The PDK used here is ASAP7 with modified .lib files: the timing, capacitance and power values were changed, while the .lef, .gds and wire RC files are unchanged. All results below are for the modified .lib, and differ from what the original PDK gives.

===== config.mk =====
export PLATFORM = asap7
export DESIGN_NAME = mem_arbiter
export DESIGN_NICKNAME = d
export VERILOG_FILES = /design/src/rtl/mem_arbiter.sv
export SDC_FILE = /design/constraint.sdc
export NUM_CORES = 1
export LEC_CHECK = 0
export BC_NLDM_LIB_FILES = /design/modified/asap7sc7p5t_AO_RVT_FF_nldm_211120.lib /design/modified/asap7sc7p5t_INVBUF_RVT_FF_nldm_220122.lib /design/modified/asap7sc7p5t_OA_RVT_FF_nldm_211120.lib /design/modified/asap7sc7p5t_SIMPLE_RVT_FF_nldm_211120.lib /design/modified/asap7sc7p5t_SEQ_RVT_FF_nldm_220123.lib
export BUFFER_PORTS_ARGS = -buffer_cell BUFx2_ASAP7_75t_R
export CORE_MARGIN = 1.5
export CORE_UTILIZATION = 59
export CORNER = BC
export CTS_BUF_LIST = BUFx2_ASAP7_75t_R
export CTS_CLUSTER_DIAMETER = 50
export CTS_CLUSTER_SIZE = 8
export DETAILED_ROUTE_END_ITERATION = 10
export PLACE_DENSITY = 0.9
export SETUP_SLACK_MARGIN = 40.0
export SYNTH_ARGS = -nofsm -noshare
export SYNTH_HDL_FRONTEND = slang
export SYNTH_SLANG_ARGS = --single-unit

===== constraint.sdc =====
# times in ps, capacitances in fF
create_clock -name clk -period 570 [get_ports clk]
set_input_delay 57 -clock clk [delete_from_list [all_inputs] [get_ports clk]]
set_output_delay 57 -clock clk [all_outputs]
set_load 2 [all_outputs]

===== src/rtl/mem_arbiter.sv =====
// mem_arbiter: single-port memory front end below the CPU datapath.
// Serialises instruction fetches and data loads/stores onto one
// request/grant/response bus. Data requests win over fetches.
// Optional watchdog: define MEM_ARB_TIMEOUT_EN to enable the
// TIMEOUT_CYCLES cycle watchdog and the bus_err pulse.
//
// Bus handshake: bus_req is held high with stable bus_we/addr/wdata/be
// until a cycle with bus_gnt=1 (request accepted on that rising edge);
// exactly one later cycle with bus_rvalid=1 completes it (read data or
// write acknowledge). bus_gnt outside *_REQ and bus_rvalid outside
// *_RSP are ignored.
module mem_arbiter #(
    parameter int TIMEOUT_CYCLES = 256
) (
    input  logic        clk,
    input  logic        rst,
    input  logic        imem_ren,
    input  logic [31:0] imem_addr,
    output logic [31:0] imem_load,
    output logic        ihit,
    input  logic        dmem_ren,
    input  logic        dmem_wen,
    input  logic [31:0] dmem_addr,
    input  logic [31:0] dmem_store,
    input  logic [2:0]  dmem_width,
    output logic [31:0] dmem_load,
    output logic        dhit,
    output logic        bus_req,
    output logic        bus_we,
    output logic [31:0] bus_addr,
    output logic [31:0] bus_wdata,
    output logic [3:0]  bus_be,
    input  logic        bus_gnt,
    input  logic        bus_rvalid,
    input  logic [31:0] bus_rdata,
    output logic        bus_err
);

    typedef enum logic [2:0] {IDLE, D_REQ, D_RSP, I_REQ, I_RSP} state_t;

    state_t      state;
    logic [31:0] cap_addr;      // full byte address of the request in flight
    logic [1:0]  off_d;
    logic [3:0]  mask_d;
    logic [3:0]  be_d;
    logic [31:0] wdata_d;
    logic [31:0] load_shifted;
    logic        fetch_match;
    logic        wd_fire;
    logic        unused_width;

    // Width bit 2 carries no meaning for this block.
    assign unused_width = dmem_width[2];

    // Lane steering for the incoming data request and the returning load.
    always_comb begin
        off_d = dmem_addr[1:0];
        case (dmem_width[1:0])
            2'b00:   mask_d = 4'b0001;
            2'b01:   mask_d = 4'b0011;
            default: mask_d = 4'b1111;
        endcase
        // Lanes shifted past byte 3 fall off the 4-bit result.
        be_d         = mask_d << off_d;
        wdata_d      = dmem_store << {off_d, 3'b000};
        load_shifted = bus_rdata >> {cap_addr[1:0], 3'b000};
        // A fetch result is only delivered if the datapath still wants it.
        fetch_match  = imem_ren && (imem_addr == cap_addr);
    end

`ifdef MEM_ARB_TIMEOUT_EN
    localparam int CNT_W = 16;
    logic [CNT_W-1:0] wd_cnt;

    // Fires in the TIMEOUT_CYCLES-th cycle spent in one busy state.
    assign wd_fire = (state != IDLE) && (wd_cnt == CNT_W'(TIMEOUT_CYCLES - 1));
`else
    logic [31:0] unused_timeout;

    // No watchdog: the parameter is only referenced to keep one interface.
    assign unused_timeout = 32'(TIMEOUT_CYCLES);
    assign wd_fire        = 1'b0;
    assign bus_err        = 1'b0;
`endif

    // Arbitration FSM with all bus and datapath outputs registered.
    always_ff @(posedge clk) begin
        if (rst) begin
            state     <= IDLE;
            cap_addr  <= '0;
            bus_req   <= 1'b0;
            bus_we    <= 1'b0;
            bus_addr  <= '0;
            bus_wdata <= '0;
            bus_be    <= '0;
            ihit      <= 1'b0;
            dhit      <= 1'b0;
            imem_load <= '0;
            dmem_load <= '0;
`ifdef MEM_ARB_TIMEOUT_EN
            bus_err   <= 1'b0;
            wd_cnt    <= '0;
`endif
        end else begin
            ihit <= 1'b0;
            dhit <= 1'b0;
`ifdef MEM_ARB_TIMEOUT_EN
            bus_err <= 1'b0;
            wd_cnt  <= wd_cnt + 1'b1;
`endif
            case (state)
                IDLE: begin
`ifdef MEM_ARB_TIMEOUT_EN
                    wd_cnt <= '0;
`endif
                    // The hit cycle is skipped so a request the datapath is
                    // still holding while it sees its hit is not reissued.
                    if (!(ihit || dhit)) begin
                        if (dmem_ren || dmem_wen) begin
                            state     <= D_REQ;
                            cap_addr  <= dmem_addr;
                            bus_req   <= 1'b1;
                            bus_we    <= dmem_wen;
                            bus_addr  <= {dmem_addr[31:2], 2'b00};
                            bus_wdata <= wdata_d;
                            bus_be    <= be_d;
                        end else if (imem_ren) begin
                            state     <= I_REQ;
                            cap_addr  <= imem_addr;
                            bus_req   <= 1'b1;
                            bus_we    <= 1'b0;
                            bus_addr  <= {imem_addr[31:2], 2'b00};
                            bus_wdata <= '0;
                            bus_be    <= 4'b1111;
                        end
                    end
                end
                D_REQ, I_REQ: begin
                    if (bus_gnt) begin
                        state   <= (state == D_REQ) ? D_RSP : I_RSP;
                        bus_req <= 1'b0;
`ifdef MEM_ARB_TIMEOUT_EN
                        wd_cnt  <= '0;
`endif
                    end
                end
                D_RSP: begin
                    if (bus_rvalid) begin
                        state <= IDLE;
                        dhit  <= 1'b1;
                        // Stores leave the last load value in place.
                        if (!bus_we) begin
                            dmem_load <= load_shifted;
                        end
                    end
                end
                I_RSP: begin
                    if (bus_rvalid) begin
                        state <= IDLE;
                        // A redirected fetch is dropped without a hit.
                        if (fetch_match) begin
                            ihit      <= 1'b1;
                            imem_load <= bus_rdata;
                        end
                    end
                end
                default: state <= IDLE;
            endcase
`ifdef MEM_ARB_TIMEOUT_EN
            // Watchdog abort completes the pending request with a marker value.
            if (wd_fire) begin
                state   <= IDLE;
                bus_req <= 1'b0;
                bus_err <= 1'b1;
                wd_cnt  <= '0;
                if (state == D_REQ || state == D_RSP) begin
                    dhit      <= 1'b1;
                    dmem_load <= 32'hDEADBEEF;
                end else if (fetch_match) begin
                    ihit      <= 1'b1;
                    imem_load <= 32'hDEADBEEF;
                end
            end
`endif
        end
    end

endmodule


===== asap7_excerpts/config.mk =====
# Some lines of asap7/config.mk
# A value set with ?= is a default, which the design's own settings replace.
export DONT_USE_CELLS          = *x1p*_ASAP7* *xp*_ASAP7*
export DONT_USE_CELLS          += SDF* ICG*
export IO_PLACER_H             ?= M4
export IO_PLACER_V             ?= M5
export PLACE_DENSITY ?= 0.60
export MIN_ROUTING_LAYER       ?= M2
export MIN_CLK_ROUTING_LAYER   ?= M4
export MAX_ROUTING_LAYER       ?= M7

===== asap7_excerpts/tech.lef =====
# Some lines of asap7/lef/asap7_tech_1x_201209.lef
LAYER M2
  TYPE ROUTING ;
  DIRECTION HORIZONTAL ;
  WIDTH 0.018 ;
  PITCH 0.045 0.036 ;
END M2
LAYER M3
  TYPE ROUTING ;
  DIRECTION VERTICAL ;
  PITCH 0.036 ;
  WIDTH 0.018 ;
END M3
LAYER M4
  TYPE ROUTING ;
  DIRECTION HORIZONTAL ;
  PITCH 0.048 ;
  WIDTH 0.024 ;
END M4
LAYER M5
  TYPE ROUTING ;
  DIRECTION VERTICAL ;
  PITCH 0.048 ;
  WIDTH 0.024 ;
END M5
LAYER M6
  TYPE ROUTING ;
  DIRECTION HORIZONTAL ;
  PITCH 0.064 ;
  WIDTH 0.032 ;
END M6
LAYER M7
  TYPE ROUTING ;
  DIRECTION VERTICAL ;
  PITCH 0.064 ;
  WIDTH 0.032 ;
  TYPE ROUTING ;
  DIRECTION VERTICAL ;
END M7
# Some lines of asap7/lef/asap7sc7p5t_28_R_1x_220121a.lef
SITE asap7sc7p5t
  CLASS CORE ;
  SIZE 0.054 BY 0.270 ;
END asap7sc7p5t

===== asap7_excerpts/setRC.tcl =====
# Some lines of asap7/setRC.tcl
# Resistance in kohm and capacitance in fF, per um of wire. Final timing uses extracted values instead.
set_layer_rc -layer M2 -resistance 4.62311E-02 -capacitance 1.84542E-01
set_layer_rc -layer M3 -resistance 3.63251E-02 -capacitance 1.53955E-01
set_layer_rc -layer M4 -resistance 2.03083E-02 -capacitance 1.89434E-01
set_layer_rc -layer M5 -resistance 1.93005E-02 -capacitance 1.71593E-01
set_layer_rc -layer M6 -resistance 1.18619E-02 -capacitance 1.76146E-01
set_layer_rc -layer M7 -resistance 1.25311E-02 -capacitance 1.47030E-01
set_wire_rc -signal -resistance 3.23151E-02 -capacitance 1.73323E-01
set_wire_rc -clock -resistance 5.13971E-02 -capacitance 1.44549E-01

===== asap7_excerpts/modified/cells.lib =====
/* modified .lib: these are not the original PDK's values */
/* Excerpt of the modified library that the flow read. Cells: for some kinds of gate, the type with
   the most total area after synthesis of the first run. Some cells of the worst setup path after
   synthesis of the first run are included. Delay tables are given for some arcs of that path, cut
   to the rows and columns near its slews and loads. Of an arc's conditions, only those that set its
   delay on the path are kept. Further tables are examples, with their first few index points only.
   Units and nominal conditions, the same in each file, are given once. Other cells, attributes and
   tables are omitted. */
/* /design/modified/asap7sc7p5t_AO_RVT_FF_nldm_211120.lib (modified) */
library (asap7sc7p5t_AO_RVT_FF_nldm_211120) {
  delay_model : table_lookup;
  capacitive_load_unit (1,ff);
  leakage_power_unit : "1pW";
  time_unit : "1ps";
  voltage_unit : "1V";
  input_threshold_pct_fall : 50;
  input_threshold_pct_rise : 50;
  nom_voltage : 0.77;
  output_threshold_pct_fall : 50;
  output_threshold_pct_rise : 50;
  slew_lower_threshold_pct_fall : 10;
  slew_lower_threshold_pct_rise : 10;
  slew_upper_threshold_pct_fall : 90;
  slew_upper_threshold_pct_rise : 90;
  lu_table_template (delay_template_7x7_x1) {
    variable_1 : input_net_transition;
    variable_2 : total_output_net_capacitance;
  }
  cell (AO21x1_ASAP7_75t_R) {
    area : 0.08748;
    leakage_power () {
      value : 49.2091;
    }
    pin (Y) {
      direction : output;
      function : "(A1 * A2) + (B)";
      timing () {
        related_pin : "B";
        timing_sense : positive_unate;
        timing_type : combinational;
        when : "(!A1 * A2)";
        cell_rise (delay_template_7x7_x1) {
          index_1 ("5, 10, 20");
          index_2 ("1.44, 2.88, 5.76");
          values ( \
            "12.1034, 15.9037, 23.3002", \
            "13.5202, 17.3325, 24.7301", \
            "15.6204, 19.4707, 26.8907" \
          );
        }
      }
    }
    pin (A1) {
      direction : input;
      capacitance : 0.78121;
      rise_capacitance : 0.78121;
      fall_capacitance : 0.770612;
    }
    pin (A2) {
      direction : input;
      capacitance : 0.799058;
      rise_capacitance : 0.799058;
      fall_capacitance : 0.798841;
    }
    pin (B) {
      direction : input;
      capacitance : 0.799423;
      rise_capacitance : 0.789791;
      fall_capacitance : 0.799423;
    }
  }
}
/* /design/modified/asap7sc7p5t_INVBUF_RVT_FF_nldm_220122.lib (modified) */
library (asap7sc7p5t_INVBUF_RVT_FF_nldm_211120) {
  lu_table_template (delay_template_7x7_x1) {
    variable_1 : input_net_transition;
    variable_2 : total_output_net_capacitance;
  }
  cell (BUFx2_ASAP7_75t_R) {
    area : 0.0729;
    leakage_power () {
      value : 49.5778;
    }
    pin (Y) {
      direction : output;
      function : "A";
    }
    pin (A) {
      direction : input;
      capacitance : 0.669369;
      rise_capacitance : 0.669369;
      fall_capacitance : 0.668979;
    }
  }
  cell (BUFx6f_ASAP7_75t_R) {
    area : 0.1458;
    pin (Y) {
      direction : output;
      function : "A";
      timing () {
        related_pin : "A";
        timing_sense : positive_unate;
        timing_type : combinational;
        cell_fall (delay_template_7x7_x1) {
          index_1 ("20, 40, 80");
          index_2 ("5.76, 11.52");
          values ( \
            "25.8611, 29.7369", \
            "32.3037, 36.3592", \
            "41.3746, 45.7361" \
          );
        }
      }
    }
    pin (A) {
      direction : input;
      capacitance : 1.54647;
      rise_capacitance : 1.54647;
      fall_capacitance : 1.54236;
    }
  }
  cell (INVx1_ASAP7_75t_R) {
    area : 0.04374;
    leakage_power () {
      value : 17.9389;
    }
    pin (Y) {
      direction : output;
      function : "!A";
    }
    pin (A) {
      direction : input;
      capacitance : 0.683716;
      rise_capacitance : 0.683678;
      fall_capacitance : 0.683716;
    }
  }
  cell (INVx4_ASAP7_75t_R) {
    area : 0.08748;
    pin (Y) {
      direction : output;
      function : "!A";
      timing () {
        related_pin : "A";
        timing_sense : negative_unate;
        timing_type : combinational;
        cell_rise (delay_template_7x7_x1) {
          index_1 ("5, 10, 20");
          index_2 ("2.88, 5.76");
          values ( \
            "5.01682, 6.99912", \
            "6.43677, 8.74865", \
            "8.45082, 11.4728" \
          );
        }
      }
    }
    pin (A) {
      direction : input;
      capacitance : 2.5933;
      rise_capacitance : 2.5933;
      fall_capacitance : 2.58961;
    }
  }
}
/* /design/modified/asap7sc7p5t_OA_RVT_FF_nldm_211120.lib (modified) */
library (asap7sc7p5t_OA_RVT_FF_nldm_211120) {
  lu_table_template (delay_template_7x7_x1) {
    variable_1 : input_net_transition;
    variable_2 : total_output_net_capacitance;
  }
  power_lut_template (power_template_7x7_x1) {
    variable_1 : input_transition_time;
    variable_2 : total_output_net_capacitance;
  }
  cell (OA211x2_ASAP7_75t_R) {
    area : 0.11664;
    leakage_power () {
      value : 117.561;
    }
    pin (Y) {
      direction : output;
      function : "(A1 * B * C) + (A2 * B * C)";
      timing () {
        related_pin : "A1";
        timing_sense : positive_unate;
        timing_type : combinational;
        cell_rise (delay_template_7x7_x1) {
          index_1 ("5, 10, 20");
          index_2 ("1.44, 2.88");
          values ( \
            "19.7462, 22.6884", \
            "21.1943, 24.0389", \
            "23.9823, 26.896" \
          );
        }
      }
      internal_power () {
        related_pin : "C";
        when : "(!A1 * A2 * B)";
        rise_power (power_template_7x7_x1) {
          index_1 ("5, 10");
          index_2 ("1.44, 2.88");
          values ( \
            "0.154797, 0.158844", \
            "0.153362, 0.157272" \
          );
        }
      }
    }
    pin (A1) {
      direction : input;
      capacitance : 0.784691;
      rise_capacitance : 0.778127;
      fall_capacitance : 0.784691;
    }
    pin (A2) {
      direction : input;
      capacitance : 0.827108;
      rise_capacitance : 0.826597;
      fall_capacitance : 0.827108;
    }
    pin (B) {
      direction : input;
      capacitance : 0.633675;
      rise_capacitance : 0.633675;
      fall_capacitance : 0.623922;
    }
    pin (C) {
      direction : input;
      capacitance : 0.648528;
      rise_capacitance : 0.648528;
      fall_capacitance : 0.636756;
    }
  }
}
/* /design/modified/asap7sc7p5t_SIMPLE_RVT_FF_nldm_211120.lib (modified) */
library (asap7sc7p5t_SIMPLE_RVT_FF_nldm_250407) {
  lu_table_template (delay_template_7x7) {
    variable_1 : input_net_transition;
    variable_2 : total_output_net_capacitance;
  }
  power_lut_template (power_template_7x7) {
    variable_1 : input_transition_time;
    variable_2 : total_output_net_capacitance;
  }
  cell (AND2x2_ASAP7_75t_R) {
    area : 0.08748;
    cell_leakage_power : 103.27;
    leakage_power () {
      value : 103.27;
    }
    pin (Y) {
      direction : output;
      function : "(A * B)";
      internal_power () {
        related_pin : "B";
        rise_power (power_template_7x7) {
          index_1 ("5, 10");
          index_2 ("1.44, 2.88, 5.76");
          values ( \
            "0.508177, 0.525147, 0.541481", \
            "0.500493, 0.515326, 0.533313" \
          );
        }
      }
    }
    pin (A) {
      direction : input;
      capacitance : 0.786083;
      rise_capacitance : 0.786083;
      fall_capacitance : 0.770388;
    }
    pin (B) {
      direction : input;
      capacitance : 0.802045;
      rise_capacitance : 0.800833;
      fall_capacitance : 0.802045;
    }
  }
  cell (AND4x2_ASAP7_75t_R) {
    area : 0.11664;
    pin (Y) {
      direction : output;
      function : "(A * B * C * D)";
      timing () {
        related_pin : "C";
        timing_sense : positive_unate;
        timing_type : combinational;
        cell_rise (delay_template_7x7) {
          index_1 ("5, 10, 20");
          index_2 ("2.88, 5.76, 11.52");
          values ( \
            "47.9752, 56.7137, 71.4359", \
            "49.2574, 57.9894, 72.7161", \
            "51.6292, 60.3553, 75.0841" \
          );
        }
      }
    }
    pin (A) {
      direction : input;
      capacitance : 0.913019;
      rise_capacitance : 0.911518;
      fall_capacitance : 0.913019;
    }
    pin (B) {
      direction : input;
      capacitance : 0.852962;
      rise_capacitance : 0.852962;
      fall_capacitance : 0.837775;
    }
    pin (C) {
      direction : input;
      capacitance : 0.8498;
      rise_capacitance : 0.8498;
      fall_capacitance : 0.834121;
    }
    pin (D) {
      direction : input;
      capacitance : 0.874446;
      rise_capacitance : 0.874446;
      fall_capacitance : 0.857451;
    }
  }
  cell (NAND2x1_ASAP7_75t_R) {
    area : 0.08748;
    cell_leakage_power : 59.1485;
    leakage_power () {
      value : 59.1485;
    }
    pin (Y) {
      direction : output;
      function : "(!A) + (!B)";
      timing () {
        related_pin : "A";
        timing_sense : negative_unate;
        timing_type : combinational;
        cell_rise (delay_template_7x7) {
          index_1 ("5, 10");
          index_2 ("0.72, 1.44");
          values ( \
            "6.7468, 8.48876", \
            "8.17276, 9.92513" \
          );
        }
      }
    }
    pin (A) {
      direction : input;
      capacitance : 1.40267;
      rise_capacitance : 1.40267;
      fall_capacitance : 1.3589;
    }
    pin (B) {
      direction : input;
      capacitance : 1.40471;
      rise_capacitance : 1.40262;
      fall_capacitance : 1.40471;
    }
  }
  cell (NOR2x1_ASAP7_75t_R) {
    area : 0.08748;
    cell_leakage_power : 24.7714;
    leakage_power () {
      value : 24.7714;
    }
    pin (Y) {
      direction : output;
      function : "(!A * !B)";
      timing () {
        related_pin : "A";
        timing_sense : negative_unate;
        timing_type : combinational;
        cell_rise (delay_template_7x7) {
          index_1 ("5, 10, 20");
          index_2 ("0.72, 1.44, 2.88");
          values ( \
            "9.40427, 12.0226, 17.1436", \
            "11.0935, 13.7954, 18.942", \
            "13.2697, 16.4911, 22.2099" \
          );
        }
      }
    }
    pin (A) {
      direction : input;
      capacitance : 1.28554;
      rise_capacitance : 1.24225;
      fall_capacitance : 1.28554;
    }
    pin (B) {
      direction : input;
      capacitance : 1.30294;
      rise_capacitance : 1.30294;
      fall_capacitance : 1.30063;
    }
  }
  cell (OR4x1_ASAP7_75t_R) {
    area : 0.10206;
    cell_leakage_power : 36.1938;
    leakage_power () {
      value : 36.1938;
    }
    pin (Y) {
      direction : output;
      function : "(A) + (B) + (C) + (D)";
      timing () {
        related_pin : "A";
        timing_sense : positive_unate;
        timing_type : combinational;
        cell_rise (delay_template_7x7) {
          index_1 ("5, 10");
          index_2 ("0.72, 1.44");
          values ( \
            "9.36426, 11.2977", \
            "10.7023, 12.638" \
          );
        }
      }
    }
    pin (A) {
      direction : input;
      capacitance : 0.926271;
      rise_capacitance : 0.926271;
      fall_capacitance : 0.924086;
    }
    pin (B) {
      direction : input;
      capacitance : 0.865239;
      rise_capacitance : 0.849023;
      fall_capacitance : 0.865239;
    }
    pin (C) {
      direction : input;
      capacitance : 0.863391;
      rise_capacitance : 0.845529;
      fall_capacitance : 0.863391;
    }
    pin (D) {
      direction : input;
      capacitance : 0.888925;
      rise_capacitance : 0.869505;
      fall_capacitance : 0.888925;
    }
  }
  cell (TIELOx1_ASAP7_75t_R) {
    area : 0.04374;
    cell_leakage_power : 1.30807;
    leakage_power () {
      value : 1.30807;
    }
    pin (L) {
      direction : output;
      function : "0";
    }
  }
  cell (XNOR2x2_ASAP7_75t_R) {
    area : 0.16038;
    cell_leakage_power : 137.385;
    leakage_power () {
      value : 137.385;
    }
    pin (Y) {
      direction : output;
      function : "(A * B) + (!A * !B)";
      timing () {
        related_pin : "A";
        timing_sense : non_unate;
        timing_type : combinational;
        cell_rise (delay_template_7x7) {
          index_1 ("5, 10");
          index_2 ("1.44, 2.88, 5.76");
          values ( \
            "24.0529, 26.6831, 31.4053", \
            "25.3932, 28.0297, 32.747" \
          );
        }
      }
    }
    pin (A) {
      direction : input;
      capacitance : 1.17964;
      rise_capacitance : 1.17265;
      fall_capacitance : 1.17964;
    }
    pin (B) {
      direction : input;
      capacitance : 1.10563;
      rise_capacitance : 1.10563;
      fall_capacitance : 1.00086;
    }
  }
}
/* /design/modified/asap7sc7p5t_SEQ_RVT_FF_nldm_220123.lib (modified) */
library (asap7sc7p5t_SEQ_RVT_FF_nldm_220123) {
  lu_table_template (delay_template_7x7) {
    variable_1 : input_net_transition;
    variable_2 : total_output_net_capacitance;
  }
  power_lut_template (passive_power_template_7x1) {
    variable_1 : input_transition_time;
  }
  cell (DFFHQNx1_ASAP7_75t_R) {
    area : 0.2916;
    leakage_power () {
      value : 116.037;
    }
    pin (QN) {
      direction : output;
      function : "IQN";
      timing () {
        related_pin : "CLK";
        timing_sense : non_unate;
        timing_type : rising_edge;
        cell_fall (delay_template_7x7) {
          index_1 ("5, 10");
          index_2 ("0.72, 1.44, 2.88");
          values ( \
            "46.076, 51.1783, 59.4387", \
            "48.2568, 53.3635, 61.6258" \
          );
        }
      }
    }
    pin (CLK) {
      direction : input;
      capacitance : 0.584651;
      rise_capacitance : 0.579543;
      fall_capacitance : 0.584651;
      internal_power () {
        when : "(!D * !QN)";
        fall_power (passive_power_template_7x1) {
          index_1 ("5, 10, 20");
          values ( \
            "0.759136, 0.753008, 0.747554" \
          );
        }
      }
    }
    pin (D) {
      direction : input;
      capacitance : 0.695912;
      rise_capacitance : 0.695912;
      fall_capacitance : 0.693567;
    }
    ff (IQN,IQNN) {
      clocked_on : "CLK";
      next_state : "!D";
    }
  }
}

The following results are with the modified .lib, not the original.
# Use of the excerpt's cells after synthesis of the first run

Cells by type:

| cell type        | number | total area (um2) |
|---|---|---|
| DFFHQNx1         | 139    | 40.532 |
| OA211x2          | 103    | 12.014 |
| AND2x2           | 95     | 8.311 |
| AO21x1           | 89     | 7.786 |
| NAND2x1          | 84     | 7.348 |
| INVx1            | 166    | 7.261 |
| BUFx2            | 86     | 6.269 |
| NOR2x1           | 28     | 2.449 |
| XNOR2x2          | 12     | 1.925 |
| OR4x1            | 18     | 1.837 |
| BUFx6f           | 11     | 1.604 |
| AND4x2           | 5      | 0.583 |
| INVx4            | 1      | 0.087 |
| TIELOx1          | 1      | 0.044 |
| other types (22) | 158    | 17.948 |
| total            | 996    | 115.998 |

# Worst setup path after synthesis of the first run, arc by arc

No wires, ideal clock.

Kind: register to register
Launch clock arrival: 0.0 ps

Arc by arc:

| cell type | pins      | transitions  | input transition (ps) | load capacitance (fF) | arc delay (ps) | arrival at the output (ps) |
|---|---|---|---|---|---|---|
| DFFHQNx1  | CLK -> QN | rise -> fall | 0.0                   | 1.54                  | 49.6           | 49.6 |
| BUFx6f    | A -> Y    | fall -> fall | 25.5                  | 8.55                  | 29.5           | 79.1 |
| INVx4     | A -> Y    | fall -> rise | 16.0                  | 3.24                  | 8.0            | 87.1 |
| AND4x2    | C -> Y    | rise -> rise | 9.4                   | 3.71                  | 51.6           | 138.7 |
| AND2x4    | B -> Y    | rise -> rise | 31.3                  | 7.78                  | 39.4           | 178.1 |
| BUFx12f   | A -> Y    | rise -> rise | 26.7                  | 8.66                  | 25.5           | 203.7 |
| AND4x1    | D -> Y    | rise -> rise | 13.2                  | 0.79                  | 37.3           | 241.0 |
| AO21x1    | B -> Y    | rise -> rise | 18.3                  | 1.51                  | 15.4           | 256.5 |
| AND2x4    | B -> Y    | rise -> rise | 12.1                  | 0.70                  | 23.2           | 279.7 |

Arrival: 279.7 ps
Data required time: 548.0 ps
Setup slack: 268.4 ps

The following results are with the modified .lib, not the original.
==> summary.txt, run 1 <==
Most common cell after layout, fill and taps aside: BUFx2
RR Startpoint: state[1]
Delay-heaviest family, CP: simple AND/OR/NAND/NOR gates
Global-route wire length before repair: 4620 µm
Worst slew pin tran: 266 ps
DR vias: 10100
Layout cell share with drive strength beyond 1: 52.3%
Core area: 193 µm²
Final ANT Viol Nets: 0
PD cells: 10100 mW/mm²
Setup CP Type: reg2reg
WP data required: 649 ps
Largest net degree at the start of global routing: 75
Tot GR Track Use: 12.5%
Critical-path top delay cell: AND3x2
Fillers: 916
P_leak: 71.2 nW
Post-CTS setup buffer count: 0
Count of final hold-check violations: 0
Clk pin slew, worst setup/hold paths: 52 ps
Port bufs: 270
Chip width: 17.0 µm
Post-route minimum period: 415 ps
Routed WL: 3140 µm
Main synth FF type: DFFHQNx1
Critical path fanouts, max: 39
Period utilization: 72.9%
Area Overhead vs Synth: 23.0%
R2R setup slack: 155 ps
Synthesized area: 116 µm²
# IOs: 275
RSZ-0062 raised after global routing: false
H-tree depth: 4
TritonCTS clock tree: done
First-pass iteration count of the detailed router: 5
Avg WL per Cell: 2.20 µm
DRT iter0 DRCs: 241
Final WS setup: 155 ps
Final setup fails: 0
Row count: 51
Most frequent cells in the layout: 408 x BUFx2, 165 x INVx1, 137 x DFFHQNx1
Nets: 1448
CP cell instances: AND4x2, AND3x2, AND3x1, AO21x1, AND2x2
Die area: 290 µm²
Worst path max stage delay: 126 ps
Crit path launch: state[1]
Starting Density: 60.2%
Hold_buf cts: 94
Asr flop ratio synth: 0%
DP Worst Slack: 168 ps
Clk sinks: 139
Stages on the worst setup path: 5
Hold_ws: 7.77 ps
R2R cell count: 5
Yosys reg bits: 139
# diodes: 0
Worst setup path endpoint: bus_wdata[4]
Hold WC Path Type: in2reg
Clk_skew: 9.95 ps
Clock Path Buffers: 2
Max-cap violation count: 0
Post-synthesis sequential area ratio: 34.9%
Worst IR drop on VDD: 4.09 mV
CP startpoint kind: flop
Via/cell ratio: 7.06
Fmax: 2410 MHz
Syn_area_per_cell: 0.116 µm²
Vias in the first global route: 9187
CTS Root Cell: BUFx2
Outcome: completed
Max-slew headroom: 17.0%
Mapped Cells: 996
# DRC: 0
Clock Latency Late Sink: 98 ps
Crit. End Element: flop
Worst path arrival time: 495 ps
Die height: 17.0 µm
YS warnings: 1
Buf/Inv on CP: 0
Sum of negative setup slack: 0 ps
Fin cells: 1425
Post-CTS sizing: 0
GPL Wtd Cong: 0.587
Placed insts: 1272
TritonCTS buffer count: 17
Count of distinct cell types in the synthesized netlist: 36
RR Endpoint: bus_wdata[4]
DP HPWL: 2180 µm
Total congestion overflow: 0
Final slew viol count: 0
per-stage QoR:
step                utilization (%)  cell area (µm²)  total power [mW]
floorplan                         -              116              1.10
global placement               67.9              131              1.18
detailed placement             67.9              131              1.18
CTS                            73.0              141              1.43
global route                   74.1              143              1.49
finish                         74.1              143              1.45
cell usage after synthesis (all sizes together), types with 15 or more instances:
cell    count  area, µm²
INV       168       7.41
NOR2       28       2.45
BUF       105       8.98
AO21       90       7.89
NAND2      84       7.35
DFFHQN    139       40.5
OR4        18       1.84
OA21       27       2.76
AND2      104       9.62
OR3        17       1.49
AO22       15       1.97
AND3       30       2.64
OA211     103       12.0
worst min-delay path: cells and delay by family:
kind	cells	cell delay (ps)
buffers and inverters	1	18
and+or+nand+nor	2	41
AOI/OAI and AO/OA	1	13
area by class of cell:
cell class	count	area [µm²]	share of cell area, %
sequential	139	40.6	28.4
multi-input combinational	583	59.2	41.5
inverter	168	7.42	5.20
clock inverter	15	1.79	1.26
tap	102	2.97	2.09
tie	3	0.131	0.0920
clock buffer	17	1.24	0.869
timing repair buffer	398	29.3	20.5
power by group:
part	total (mW)	switching (mW)	internal, mW
clock network	0.241	0.171	0.0709
registers	0.563	0.0667	0.497
logic	0.640	0.373	0.267
cell families (layout without fill, tap and decap cells):
family	after synthesis	count (layout)	synth area share [%]
buffers and inverters	273	598	14.1
XOR/XNOR	12	12	1.66
other	1	3	0.0377
AO/OA/AOI/OAI	275	275	25.9
AND/OR/NAND/NOR	296	296	23.3
flip-flops	139	139	34.9
flip-flops by register name (all words and copies together), names as in the netlist:
name,cells
cap_addr,31
ihit,1
bus_we,1
dhit,1
bus_req,1
bus_wdata,32
bus_be,4
bus_addr,1
dmem_load,32
state,3
imem_load,32
worst min path at each step:
stage	slack, ps	to	start	cells past startpoint
6_report	8	bus_wdata[1]	dmem_store[1]	4
5_1_grt	-0.2	bus_we	dmem_wen	3
4_1_cts	0.2	imem_load[20]	bus_rdata[20]	3
3_5_place_dp	54	bus_be[0]	bus_be[0]	1
3_3_place_gp	55	bus_be[0]	bus_be[0]	1
2_1_floorplan	53	bus_be[0]	bus_be[0]	1
per-layer routing:
layer / vias up / global-route usage [%] / routed length (µm)
M7: - / 0 / 0
M6: 0 / 0 / 0
M5: 0 / 4.94 / 202
M4: 179 / 6.21 / 464
M3: 860 / 24.4 / 1470
M2: 5139 / 25.8 / 1010
M1: 3888 / - / -
(Power assumes the default switching activity.)
==> inputs of run 2 (changes only) <==
ABC_AREA = 1   (was default)
CORE_UTILIZATION = 56   (was 59)
PLACE_DENSITY = 0.84   (was 0.9)
clock period = 390 ps   (was 570 ps; I/O delays follow)
The following results are with the modified .lib, not the original.
==> run 2 against run 1 <==
Total power rose by 59%. Via count rose by 18%. Worst setup slack lost 100 ps. Sequential power increased by 50%. Synthesized cell count grew 21%. Clock power up 47%. Critical path depth increased by 4. Die area is 18% higher. Combinational power increased by 72%. Sequential cell count unchanged.
==> summary.txt, run 2 <==
Worst Hold Path EP: imem_load[17]
WHS Path Cells: 7
DR vias: 11800
Critical-path top delay cell: DFFHQNx1
Area leader, netlist: DFFHQNx1
Register area: 40.5 µm²
Buf/Inv on CP: 2
RR Startpoint: state[1]
Fin cells: 1741
Hold WC Path Type: in2reg
DR WL M4: 512 µm
Biggest regs: bus_wdata: 32 flops, dmem_load: 32 flops, imem_load: 32 flops
Clk_skew: 9.74 ps
P_leak: 76.6 nW
CTS Root Cell: BUFx2
Critical path fanouts, max: 32
Tot GR Track Use: 12.7%
Syn_area_per_cell: 0.112 µm²
Row count: 56
Max-cap violation count: 0
Fmax: 2950 MHz
RSZ-0062 raised after global routing: false
# diodes: 0
CP startpoint kind: flop
Area Overhead vs Synth: 24.5%
Crit path top cell by count: NAND2x1
Asr flop ratio synth: 0%
Outcome: completed
Max-slew headroom: 24.8%
# IOs: 275
Yosys reg bits: 139
Chip width: 18.5 µm
DP Worst Slack: 80.6 ps
Clock Path Buffers: 2
Post-synthesis sequential area ratio: 30.2%
Period utilization: 86.8%
Synth top cells by count: 239 x INVx1, 155 x NAND2x1, 139 x DFFHQNx1
Final ANT Viol Nets: 0
H-tree depth: 4
Layout cell share with drive strength beyond 1: 50.2%
Vias in the first global route: 11100
Pint: 1.30 mW
Sum of negative setup slack: 0 ps
Power share of the sequential group: 36.8%
CP cell instances: NAND2x1, NOR2x2, NAND2x1, NOR2x1, NAND3x1, INVx3, NAND3x1, NAND2x1, INVx1
Main synth FF type: DFFHQNx1
Crit. End Element: flop
Switching power: 0.995 mW
Die area: 341 µm²
Nets: 1755
PD cells: 13800 mW/mm²
Core area: 234 µm²
TritonCTS buffer count: 17
Delay-heaviest family, CP: simple AND/OR/NAND/NOR gates
Worst IR drop on VDD: 5.81 mV
Wl on M2: 1190 µm
RR Endpoint: imem_load[20]
Port bufs: 270
YS warnings: 1
Clk sinks: 139
Most common cell after layout, fill and taps aside: BUFx2
Sw frac: 43.3%
Area of the multi-input gates: 70.1 µm²
Clock share of power: 15.4%
DRT iter0 DRCs: 224
Die height: 18.5 µm
M3 wire length: 1830 µm
# DRC: 0
DP HPWL: 2510 µm
Count of distinct cell types in the synthesized netlist: 35
Setup CP Type: reg2reg
R2R setup slack: 52 ps
Count of final hold-check violations: 0
Worst path max stage delay: 94 ps
Most frequent cells in the layout: 505 x BUFx2, 238 x INVx1, 155 x NAND2x1
Finished Core Util: 71.5%
Fillers: 1092
Top cells by area, synth: DFFHQNx1 30%, OA21x2 10%, NAND2x1 10%
Global-route wire length before repair: 5650 µm
Gate power share: 47.8%
Synthesized area: 134 µm²
Largest net degree at the start of global routing: 61
GPL Wtd Cong: 0.601
Clk pin slew, worst setup/hold paths: 52 ps
Worst slew pin tran: 241 ps
Routed WL: 3700 µm
Mapped Cells: 1201
Via/cell ratio: 6.81
First-pass iteration count of the detailed router: 4
Clock Latency Late Sink: 97 ps
Avg WL per Cell: 2.13 µm
R2R cell count: 9
WP data required: 472 ps
Final setup fails: 0
Hold path startpoint: bus_rdata[17]
Placed insts: 1492
Worst path arrival time: 421 ps
Starting Density: 57.4%
TritonCTS clock tree: done
Top cell type's share of synthesized area: 30.2%
Final WS setup: 51.5 ps
Post-route minimum period: 338 ps
Total congestion overflow: 0
Final slew viol count: 0
Count leader, synth: INVx1
==> run 2: cell types whose count changed after synthesis, sizes merged, moves of 13 or more <==
cell,change
AO32,+17
OAI21,+16
AND3,-28
INV,+110
NAND3,+38
OA211,-59
OA21,+110
AND2,-74
AOI21,+25
OR4,-13
NAND2,+71
==> run 2: logic make-up (layout without fill, tap and decap cells) <==
kind of cell / count (synthesis) / in the layout / synth area share [%]
flip-flops: 139 / 139 / 30.2
XOR/XNOR: 14 / 14 / 1.68
AO/OA/AOI/OAI: 378 / 378 / 29.5
AND/OR/NAND/NOR: 283 / 283 / 21.1
other: 1 / 3 / 0.0326
buffers and inverters: 386 / 812 / 17.4
==> run 2: metal layers <==
metal	global-route usage, %	vias to the layer above
M1	-	4591
M2	26.4	6081
M3	26.5	994
M4	5.13	178
M5	3.77	2
M6	0	2
M7	0	-
==> run 2: final cells by class <==
type                    count  area share [%]
multi-input cells         675            42.0
clock inverters            14            1.03
repair buffers            503            22.2
flip-flops and latches    139            24.3
clock buffers              17           0.742
well taps                 112            1.96
inverters                 278            7.68
tie cells                   3          0.0786
==> run 2: worst register-to-register path, stage delays in order (launching register included) <==
cell      delay [ps]
DFFHQNx1          94
NAND2x1           27
NOR2x2            22
NAND2x1           15
NOR2x1            18
NAND3x1           20
INVx3             33
NAND3x1           83
NAND2x1            8
INVx1              7
==> run 2: timing repair <==
item	4_1_cts	5_1_grt
hold endpoints to repair	134	11
resized for setup	0	0
hold buffers	207	11
setup buffers	0	0
==> run 2: metrics by stage <==
| stage | total power [mW] | instance area [µm²] | hold slack [ps] |
|---|---|---|---|
| 2_1_floorplan | 1.72 | 134 | 46.0 |
| 3_3_place_gp | 1.88 | 148 | 56.3 |
| 3_5_place_dp | 1.89 | 148 | 57.1 |
| 4_1_cts | 2.28 | 166 | 0.732 |
| 5_1_grt | 2.37 | 167 | 0.577 |
| 6_report | 2.30 | 167 | 5.92 |
==> run 2: how the worst max path moves through the flow <==
| stage | cells after the start | slack [ps] | from | to |
|---|---|---|---|---|
| final | 9 | 52 | state[1] | imem_load[20] |
| after floorplan | 6 | 129 | state[2] | dmem_load[25] |
| after detailed placement | 9 | 81 | state[1] | imem_load[1] |
| after global routing | 9 | 48 | state[1] | imem_load[31] |
| after global placement | 9 | 84 | state[1] | imem_load[7] |
| after CTS | 9 | 75 | state[1] | imem_load[1] |
==> run 2: power by group through the flow <==
stage               Clock (mW)  Sequential (mW)  Combinational, mW
floorplan                    0            0.848              0.876
global placement             0            0.861               1.02
detailed placement           0            0.862               1.03
CTS                      0.356            0.843               1.09
global route             0.373            0.851               1.14
finish                   0.355            0.845               1.10
==> inputs of run 3 (changes only) <==
CORE_ASPECT_RATIO = 0.6   (was default)
CTS_CLUSTER_DIAMETER = 20   (was 50)
The following results are with the modified .lib, not the original.
==> run 3 against run 2 <==
Global-route usage up 0.48 points. Largest power group unchanged. Via count is 3.7% higher. Routed wire length up 6.1%. Final cell count barely moved. Worst setup slack improved by 7.9 ps. Register-to-register slack gained 8 ps. First-iteration DRC count is 54% higher. Final area increased by 0.41%. Clock-buffer cell count is 1 higher. Hold slack hardly changed. Critical path depth unchanged.
==> summary.txt, run 3 (synthesis results as in run 2) <==
Outcome: completed
R2R setup slack: 59 ps
Global-route wire length before repair: 5850 µm
Period utilization: 84.8%
# DRC: 0
Port bufs: 270
CP startpoint kind: flop
Area Overhead vs Synth: 25.1%
Count of final hold-check violations: 0
Row count: 43
Clk_skew: 13.0 ps
H-tree depth: 4
CTS Root Cell: BUFx2
Clock Path Buffers: 2
DP HPWL: 2670 µm
Worst slew pin tran: 223 ps
DR vias: 12300
Fillers: 1076
Critical-path top delay cell: DFFHQNx1
Final setup fails: 0
Chip width: 23.0 µm
P_leak: 77.3 nW
Hold WC Path Type: in2reg
# diodes: 0
PD cells: 13800 mW/mm²
Post-route minimum period: 331 ps
Total congestion overflow: 0
Largest net degree at the start of global routing: 61
TritonCTS buffer count: 17
Starting Density: 57.9%
Final slew viol count: 0
# IOs: 275
Via/cell ratio: 7.05
Setup CP Type: reg2reg
Sum of negative setup slack: 0 ps
Clk sinks: 139
RSZ-0062 raised after global routing: false
Tot GR Track Use: 13.2%
Final ANT Viol Nets: 0
Worst IR drop on VDD: 6.25 mV
Vias in the first global route: 11200
Nets: 1782
Power Total: 2.31 mW
Die height: 15.0 µm
Crit. End Element: flop
Avg WL per Cell: 2.25 µm
Critical path fanouts, max: 32
Worst path max stage delay: 93 ps
DRT iter0 DRCs: 344
Hold_ws: 5.96 ps
Core area: 231 µm²
TritonCTS clock tree: done
CP cell instances: NAND2x1, NOR2x2, NAND2x1, NOR2x1, NAND3x1, INVx3, NAND3x1, NAND2x1, INVx1
Post-CTS sizing: 0
Max-slew headroom: 30.2%
Clk pin slew, worst setup/hold paths: 50 ps
Fmax: 3030 MHz
Max-cap violation count: 0
Die area: 344 µm²
Clock Latency Late Sink: 105 ps
Worst path arrival time: 417 ps
Post-CTS setup buffer count: 0
Biggest regs: bus_wdata: 32 flops, dmem_load: 32 flops, imem_load: 32 flops
First-pass iteration count of the detailed router: 4
Routed WL: 3930 µm
GPL Wtd Cong: 0.570
Crit path top cell by count: NAND2x1
WP data required: 476 ps
Most frequent cells in the layout: 532 x BUFx2, 238 x INVx1, 155 x NAND2x1
Layout cell share with drive strength beyond 1: 51.0%
Most common cell after layout, fill and taps aside: BUFx2
[run 3: metrics by stage]
step | setup slack (ps) | cells | instance area, µm² | util, %
3_3_place_gp | 81.2 | 1467 | 147 | 63.7
5_1_grt | 54.0 | 1742 | 168 | 72.4
2_1_floorplan | 129 | 1203 | 134 | -
4_1_cts | 76.0 | 1715 | 166 | 71.6
6_report | 59.4 | 1742 | 168 | 72.4
3_5_place_dp | 80.7 | 1467 | 147 | 63.7
[run 3: area by class of cell]
cell class                      count  area (µm²)  share of cell area (%)
Clock buffer                       18        1.31                   0.783
Sequential cell                   139        40.5                    24.2
Multi-Input combinational cell    675        70.1                    41.8
Clock inverter                     13        1.11                   0.661
Tie cell                            3       0.131                  0.0783
Tap cell                           86        2.51                    1.50
Inverter                          278        12.8                    7.65
Timing Repair Buffer              530        39.1                    23.3
[run 3: per-layer routing]
metal	track usage, %	vias up	routed length (µm)
M1	-	4645	-
M2	29.3	6317	1290
M3	24.9	1119	1800
M4	6.59	199	662
M5	3.67	4	172
M6	0.177	0	3
M7	0	-	0
[run 3: path summary, 6_finish.rpt]
path / cells past startpoint / from / end
setup / recovery: 9 / state[1] / imem_load[20]
hold / removal: 5 / dmem_store[12] / bus_wdata[12]
setup reg to reg: 9 / state[1] / imem_load[20]
hold reg to reg: 2 / dmem_load[12] / dmem_load[12]
[run 3: worst max-delay path, delay by kind of cell (launching register included)]
| kind | cells | cell delay [ps] |
|---|---|---|
| AND/OR/NAND/NOR | 7 | 144 |
| buffers and inverters | 2 | 45 |
| flip-flops | 1 | 93 |
[run 3: repair_timing]
| action | CTS | global route |
|---|---|---|
| hold endpoints to repair | 136 | 27 |
| endpoints found under the setup margin | 0 | 0 |
| hold buffers | 217 | 27 |
[run 3: power by group]
| part | switching, mW | total [mW] | internal, mW |
|---|---|---|---|
| combinational | 0.663 | 1.12 | 0.456 |
| sequential | 0.0924 | 0.845 | 0.753 |
| clock | 0.243 | 0.342 | 0.0989 |
| total | 0.998 | 2.31 | 1.31 |
